File: config.mk
export PLATFORM = ihp-sg13g2
export DESIGN_NAME = ifu_fd_stage
export DESIGN_NICKNAME = d
export VERILOG_FILES = /design/src/rtl/ifu_fd_stage_pkg.sv /design/src/rtl/ifu_fd_stage_fd_reg.sv /design/src/rtl/ifu_fd_stage.sv
export SDC_FILE = /design/constraint.sdc
export NUM_CORES = 1
export LEC_CHECK = 0
export ABC_CLOCK_PERIOD_IN_PS = 1400
export BUFFER_PORTS_ARGS = -buffer_cell sg13g2_buf_2
export CORE_MARGIN = 24
export CORE_UTILIZATION = 47
export CTS_CLUSTER_DIAMETER = 100
export DETAILED_ROUTE_END_ITERATION = 8
export GPL_TIMING_DRIVEN = 0
export PLACE_DENSITY_LB_ADDON = 0.1
export SKIP_LAST_GASP = 1
export SYNTH_ARGS = -nofsm -noshare
export SYNTH_HDL_FRONTEND = slang
export SYNTH_HIERARCHICAL = 1
export SYNTH_SLANG_ARGS = --single-unit
File: constraint.sdc
create_clock -name clk -period 1.4 [get_ports clk]
set_input_delay 0.21 -clock clk [delete_from_list [all_inputs] [get_ports clk]]
set_output_delay 0.21 -clock clk [all_outputs]
set_load 0.05 [all_outputs]
File: src/rtl/ifu_fd_stage_pkg.sv
// ---------------------------------------------------------------------------
// ifu_fd_stage_pkg
// Shared constants for the fetch stage and the pipeline registers.
//   RESET_PC_DEF : fetch address loaded on reset
//   IM_BASE_DEF  : byte address of instruction-memory word 0
//   IM_AW_DEF    : instruction-memory word-address width
//   NOP_INSTR    : encoding used for bubbles and suppressed fetches
//   opcode_e     : primary opcode field values of the supported MIPS subset
// ---------------------------------------------------------------------------
package ifu_fd_stage_pkg;

  localparam logic [31:0] RESET_PC_DEF = 32'h0000_3000;
  localparam logic [31:0] IM_BASE_DEF  = 32'h0000_3000;
  localparam int          IM_AW_DEF    = 12;
  localparam logic [31:0] NOP_INSTR    = 32'h0000_0000;

  typedef enum logic [5:0] {
    OP_SPECIAL = 6'h00,
    OP_J       = 6'h02,
    OP_JAL     = 6'h03,
    OP_BEQ     = 6'h04,
    OP_ORI     = 6'h0D,
    OP_LUI     = 6'h0F,
    OP_LW      = 6'h23,
    OP_SW      = 6'h2B
  } opcode_e;

endpackage

File: src/rtl/ifu_fd_stage_fd_reg.sv
// ---------------------------------------------------------------------------
// fd_reg
// Generic pipeline register between two stages (used for F/D, and later for
// D/E, E/M and M/W).
//   clk, resetn         : clock, synchronous active-low reset
//   en                  : load a new entry (deasserted while the stage stalls)
//   clr                 : turn the entry into a bubble; wins over en
//   payload_i/payload_o : stage payload, cleared to all-zero on clr
//   pc_i/pc_o           : PC of the entry; loads whenever en=1, even on clr,
//                         and holds when en=0
//   valid_i/valid_o     : entry is a real instruction (0 = bubble)
// valid_o qualifies payload_o and pc_o; there is no backpressure other than
// en being held low.
// ---------------------------------------------------------------------------
module fd_reg
  import ifu_fd_stage_pkg::*;
#(
  parameter int          PW     = 32,
  parameter logic [31:0] RST_PC = RESET_PC_DEF
) (
  input  logic          clk,
  input  logic          resetn,
  input  logic          en,
  input  logic          clr,
  input  logic [PW-1:0] payload_i,
  input  logic [31:0]   pc_i,
  input  logic          valid_i,
  output logic [PW-1:0] payload_o,
  output logic [31:0]   pc_o,
  output logic          valid_o
);

  logic [PW-1:0] payload_q, payload_d;
  logic [31:0]   pc_q, pc_d;
  logic          valid_q, valid_d;

  always_comb begin
    payload_d = payload_q;
    pc_d      = pc_q;
    valid_d   = valid_q;
    if (clr) begin
      payload_d = '0;
      valid_d   = 1'b0;
      // A bubble still tracks the PC it replaced unless the stage is stalled.
      if (en) pc_d = pc_i;
    end else if (en) begin
      payload_d = payload_i;
      pc_d      = pc_i;
      valid_d   = valid_i;
    end
  end

  always_ff @(posedge clk) begin
    if (!resetn) begin
      payload_q <= '0;
      pc_q      <= RST_PC;
      valid_q   <= 1'b0;
    end else begin
      payload_q <= payload_d;
      pc_q      <= pc_d;
      valid_q   <= valid_d;
    end
  end

  assign payload_o = payload_q;
  assign pc_o      = pc_q;
  assign valid_o   = valid_q;

endmodule

File: src/rtl/ifu_fd_stage.sv
// ---------------------------------------------------------------------------
// ifu_fd_stage
// Fetch-stage PC register plus the F/D pipeline register.
//   clk, resetn : clock, synchronous active-low reset
//   F_nextPC    : next fetch address from the next-PC logic
//   stall       : holds F_PC and the F/D register, counts in stall_cnt
//   flush       : replaces the instruction entering D with a bubble
//   im_addr     : instruction-memory word address, combinational from F_PC
//   im_rdata    : instruction word for im_addr, same cycle
//   F_PC        : current fetch PC
//   D_instr, D_PC, D_valid : instruction in D, its PC, real/bubble flag
//   stall_cnt   : saturating count of stalled cycles since reset
//   D_exc_adel  : fetch address error for the D instruction (only with
//                 IFU_ADEL_CHECK_EN defined)
// Optional feature macro: IFU_ADEL_CHECK_EN (fetch address-error check).
// ---------------------------------------------------------------------------
module ifu_fd_stage
  import ifu_fd_stage_pkg::*;
#(
  parameter logic [31:0] RESET_PC = RESET_PC_DEF,
  parameter logic [31:0] IM_BASE  = IM_BASE_DEF,
  parameter int          IM_AW    = IM_AW_DEF
) (
  input  logic             clk,
  input  logic             resetn,
  input  logic [31:0]      F_nextPC,
  input  logic             stall,
  input  logic             flush,
  output logic [IM_AW-1:0] im_addr,
  input  logic [31:0]      im_rdata,
  output logic [31:0]      F_PC,
  output logic [31:0]      D_instr,
  output logic [31:0]      D_PC,
  output logic             D_valid,
`ifdef IFU_ADEL_CHECK_EN
  output logic             D_exc_adel,
`endif
  output logic [31:0]      stall_cnt
);

  logic [31:0] f_pc_q, f_pc_d;
  logic [31:0] stall_cnt_q, stall_cnt_d;
  logic [31:0] pc_off;
  logic        unused_pc_off;
  logic        fd_en;

  // Word address relative to the memory base; upper bits are dropped so
  // out-of-window addresses wrap modulo the memory size.
  assign pc_off        = f_pc_q - IM_BASE;
  assign im_addr       = pc_off[IM_AW+1:2];
  assign unused_pc_off = ^{pc_off[31:IM_AW+2], pc_off[1:0]};

  always_comb begin
    f_pc_d      = f_pc_q;
    stall_cnt_d = stall_cnt_q;
    if (stall) begin
      if (stall_cnt_q != 32'hFFFF_FFFF) stall_cnt_d = stall_cnt_q + 32'd1;
    end else begin
      f_pc_d = F_nextPC;
    end
  end

  always_ff @(posedge clk) begin
    if (!resetn) begin
      f_pc_q      <= RESET_PC;
      stall_cnt_q <= '0;
    end else begin
      f_pc_q      <= f_pc_d;
      stall_cnt_q <= stall_cnt_d;
    end
  end

  assign F_PC      = f_pc_q;
  assign stall_cnt = stall_cnt_q;
  assign fd_en     = ~stall;

`ifdef IFU_ADEL_CHECK_EN
  localparam int          PW       = 33;
  // One past the last valid byte address, kept 33 bits wide so a window at
  // the top of the address space does not overflow.
  localparam logic [32:0] IM_LIMIT = {1'b0, IM_BASE} + (33'd4 << IM_AW);

  logic          adel;
  logic [PW-1:0] fd_in, fd_out;

  always_comb begin
    adel  = (f_pc_q[1:0] != 2'b00) || (f_pc_q < IM_BASE) ||
            ({1'b0, f_pc_q} >= IM_LIMIT);
    // A faulting fetch enters D as a valid nop carrying the error flag.
    fd_in = adel ? {1'b1, NOP_INSTR} : {1'b0, im_rdata};
  end

  assign D_instr    = fd_out[31:0];
  assign D_exc_adel = fd_out[32];
`else
  localparam int PW = 32;

  logic [PW-1:0] fd_in, fd_out;

  assign fd_in   = im_rdata;
  assign D_instr = fd_out;
`endif

  fd_reg #(
    .PW    (PW),
    .RST_PC(RESET_PC)
  ) u_fd_reg (
    .clk      (clk),
    .resetn   (resetn),
    .en       (fd_en),
    .clr      (flush),
    .payload_i(fd_in),
    .pc_i     (f_pc_q),
    .valid_i  (1'b1),
    .payload_o(fd_out),
    .pc_o     (D_PC),
    .valid_o  (D_valid)
  );

endmodule
# Yosys cells after proc, flatten, opt, wreduce, memory -nomap -nowiden
# Index checks and enable logic that the tools add are counted.
[totals] register_bits=129 word_cells=11
[classes] add_sub_neg=2 n_eq_ne=1 bitwise=1 reduce_logical=2
[op_table] cell="$add 32x1->32 const B" n=1
[op_table] cell="$ne 32x32->1 const B" n=1
[op_table] cell="$sub 14x14->14 const B" n=1
[op_table] cell="$reduce_and 2->1" n=1
[op_table] cell="$reduce_or 2->1" n=1
[op_table] cell="$not 1->1" n=1

# Depth between registers and ports, before layout
[depth] ltp_word=2 mapped_depth=8 depth_no_buf=5

# Cells and area by module
# Netlist, hierarchy kept.
[by_module_without_submodules] module="ifu_fd_stage" n_inst=1 cells_each=361 area_per_inst_um2=5840.6
[by_module_without_submodules] module="fd_reg" n_inst=1 cells_each=251 area_per_inst_um2=5308.9

# Least setup slack after synthesis
# Ideal clock, no wire load.
[synth_path] kind="flip-flop to flip-flop" start="register stall_cnt_q[7] (netlist: stall_cnt[7])" end="register stall_cnt_q[20] (netlist: stall_cnt[20])" setup_ns=0.122 arrival_ns=1.449 path_slack_ns=-0.171 stages_incl_launch_ff=7 synth_period_minus_slack_ns=1.571 cell_sequence="dfrbpq_1 > nand4_1 > nor4_2 > nand4_1 > buf_4 > nor3_2 > mux2_1"
[synth_via] elab_chain_cells=2 word_cells_on_any_way=3
[synth_lines] element="from (decl)" line_no="ifu_fd_stage.sv:42" source="logic [31:0] stall_cnt_q, stall_cnt_d;"
[synth_lines] element="from (signal assigned)" line_no="ifu_fd_stage.sv:69" source="stall_cnt_q <= stall_cnt_d;"
[synth_lines] element="parallel branches: the longest is 2 deep, another holds $add 32x1->32"
# Several ways; the timed one is not identified.
# A chain may end at the register's enable or synchronous reset.

# Final worst setup path
[layout_path] start="register stall_cnt_q[8] (netlist: stall_cnt[8])" end="register stall_cnt_q[21] (netlist: stall_cnt[21])"
# Same word-level chain as after synthesis.

==> flow_summary_export.csv <==
group,metric,value,unit
detailed_routing,drt_iter0_markers,356,
placement,detailedPlacementHpwl,22.04,mm
timing,finalHoldViolCount,0,
setup_path,required,1.65,ns
timing,timing.final.max_slew_violations,0,
setup_path,worst-setup-path-type,"reg -> reg",
floorplan,tapcell.inserted,0,
final_layout,final_design_area_no_fill,0.01655,mm^2
timing,setup_viol,1,
global_route,grt_pass1_wl,41.59,mm
global_route,antenna_found_initial,0,
final_layout,drive_above_1_share,29.36,%
cts,clk_pin_slew_worst_paths,0.02,ns
final_layout,multi_input_area,0.004211,mm^2
pwr,powerDensity,650.3,mW/mm^2
timing,maxClockFrequency,704.3,MHz
placement,gp_routability_congestion,0.5645,
final_layout,final_nets,1148,
pwr,leakage,544.2,nW
logic_synthesis,synthesis.area_per_instance,18.22,um^2
timing,worst_clock_skew,0.006207,ns
timing,worst_slew_pin_slew,0.2684,ns
timing,finalCritPeriodShare,101.4,%
logic_synthesis,synth_seq_cells,129,
floorplan,std_cell_rows,40,
global_route,grt_use_total,9.106,%
cts,number_of_h_tree_levels,5,
final_layout,n_antenna_cell,0,
floorplan,floorplan.die_area,0.04081,mm^2
logic_synthesis,seq_area_frac_synth,56.68,%
cts,cts_tree,"done",
setup_path,cp-end-kind,"flop",
setup_path,worstSetupStartpointType,"flop",
detailed_routing,remaining_drc_errors,0,
global_route,grt_max_degree,17,
cts,clock_tree_root_buffer_cell,"sg13g2_buf_8",
final_layout,fin_util,71.27,%
cts,cts.sinks,129,
floorplan,num_io_pins,209,
timing,drv_fanout,1,
detailed_routing,wirelength,29.32,mm
logic_synthesis,syn_area,0.01115,mm^2
detailed_routing,dr.pass1.iters,4,
floorplan,die_height,202.0,um
timing,final.min_clock_period,1.420,ns
final_layout,filler_cells,1071,
global_route,remaining_global_route_overflow,0,
timing,worst_slew_margin_rel,89.30,%
setup_path,crit_fanout,6,
final_layout,layout.area.seq,0.006343,mm^2
timing,rsz0062_at_grt,"true",
detailed_routing,total_vias_in_the_final_route,5621,
cts,clk-insertion-delay-late,0.37,ns
job,drv.max_cap_violation_count,0,
detailed_routing,vias_per_cell,5.190,
placement,detailed_place.area,0.01421,mm^2
detailed_routing,route.antenna.remaining_nets,0,
logic_synthesis,post_synth_inst_count,612,
cts,cts_buffers,49,
final_layout,area.growth.synth_to_final,48.46,%
cts,cts-root-to-sink-buffers,3,
pwr,vdd_drop_max,15.58,mV
logic_synthesis,netlist-cell-type-count,34,
logic_synthesis,synthFlopType,"sg13g2_dfrbpq_1",
status,violations,"max-fanout violations, negative setup slack",
floorplan,die_w,202.0,um
floorplan,core_area,0.02322,mm^2
floorplan,initial_standard_cell_utilization_of_the_core,48.01,%
timing,post-route-worst-setup-slack,-0.01990,ns
min_path,hold_path_class,"in -> reg",
detailed_routing,routed_wirelength_normalized_by_instance_count,27.07,um
placement,port-buffer-count,207,
setup_path,critical_path_arrival,1.67,ns
logic_synthesis,ys.warnings.count,4,
global_route,first_global_vias,5593,
status,run_status,"complete, but fails checks",
==> layer usage <==
layer / global-route usage (%) / wire [um] / vias up
Metal4: 0 / 619 / 4
Metal1: - / - / 2969
Metal3: 13.90 / 12370 / 118
Metal2: 23.57 / 16310 / 2530
Metal5: 0 / 12 / -
==> metrics by stage <==
step	power [mW]	hold slack [ns]	worst slack [ns]	TNS [ns]	cells
3_3_place_gp	5.922	0.2900	-0.1788	-2.272	947
2_1_floorplan	5.677	0.3115	-0.01758	-0.06105	740
6_report	10.76	0.02343	-0.01990	-0.01990	1083
5_1_grt	11.05	0.003665	-0.1044	-0.4217	1083
3_5_place_dp	5.953	0.2951	-0.9424	-45.31	979
4_1_cts	10.75	0.00002712	-0.06628	-0.1410	1050
==> kinds of logic after synthesis <==
family / synth area share [%]
buf+inv: 6.070
mux: 6.347
other cells: 0.1302
simple gates: 22.34
xor+xnor: 0.5207
compound gates: 7.909
flops: 56.68
==> final timing paths <==
path,start,endpoint,slack (ns),cells after the start
max,stall_cnt[8],stall_cnt[21],-0.02,7
max reg2reg,stall_cnt[8],stall_cnt[21],-0.02,7
min reg2reg,stall_cnt[11],stall_cnt[11],0.30,2
min,F_nextPC[10],F_PC[10],0.02,3
==> worst max-delay path, cell delays in order, from the launching register on <==
cell             delay (ns)
sg13g2_dfrbpq_2        0.21
sg13g2_nand4_1         0.13
sg13g2_buf_4           0.12
sg13g2_nor4_2          0.15
sg13g2_nand4_1         0.18
sg13g2_buf_2           0.14
sg13g2_nor4_2          0.17
sg13g2_mux2_1          0.19
==> report_power, final <==
| group | switching [mW] | total, mW | internal (mW) |
|---|---|---|---|
| clock network | 1.37 | 4.78 | 3.41 |
| registers | 0.0500 | 5.17 | 5.12 |
| logic | 0.489 | 0.810 | 0.320 |
| total | 1.91 | 10.8 | 8.86 |
==> synth_stat cells (all sizes together) (3+ instances only) <==
| library cell | count | share of area [%] |
|---|---|---|
| nand2b | 37 | 3.1 |
| nand4 | 13 | 1.3 |
| mux2 | 39 | 6.3 |
| a21oi | 79 | 6.4 |
| nor3 | 14 | 1.4 |
| xnor2 | 3 | 0.39 |
| or3 | 9 | 1.0 |
| and2 | 41 | 3.3 |
| inv | 12 | 0.59 |
| o21ai | 15 | 1.2 |
| nand3 | 14 | 1.1 |
| buf | 47 | 5.5 |
| nand2 | 111 | 7.2 |
| nor2 | 26 | 1.7 |
| nor4 | 6 | 0.78 |
| and4 | 4 | 0.52 |
| dfrbpq | 129 | 57 |
==> repair_timing <==
action,CTS,global route
resized for setup,6,17
hold buffers,7,25
endpoints found under the hold margin,7,25
setup buffers,11,9
setup endpoints to repair,72,47
pin swaps,7,15
==> placed cells by master, fill, tap and decap left out, drive strengths merged, types with 26 or more instances in the layout <==
cell type	n
buf	357
tiehi	130
dfrbpq	129
nand2	111
a21oi	79
and2	41
mux2	39
nand2b	37
dlygate4sd3	32
nor2	26
==> state kept, by name, indices dropped and copies added (netlist names) <==
register            count
u_fd_reg/pc_o          32
stall_cnt              32
F_PC                   32
u_fd_reg/valid_o        1
u_fd_reg/payload_o     32
==> final cells by class <==
cell class                      count  share of cell area [%]
Multi-Input combinational cell    422                   25.44
Sequential cell                   129                   38.32
Inverter                           12                  0.4275
Tie cell                          130                   5.700
Buffer                             45                   3.617
Timing Repair Buffer              291                   17.20
Clock inverter                      1                 0.03288
Clock buffer                       53                   9.262
Power figures use the tool's default switching activity.
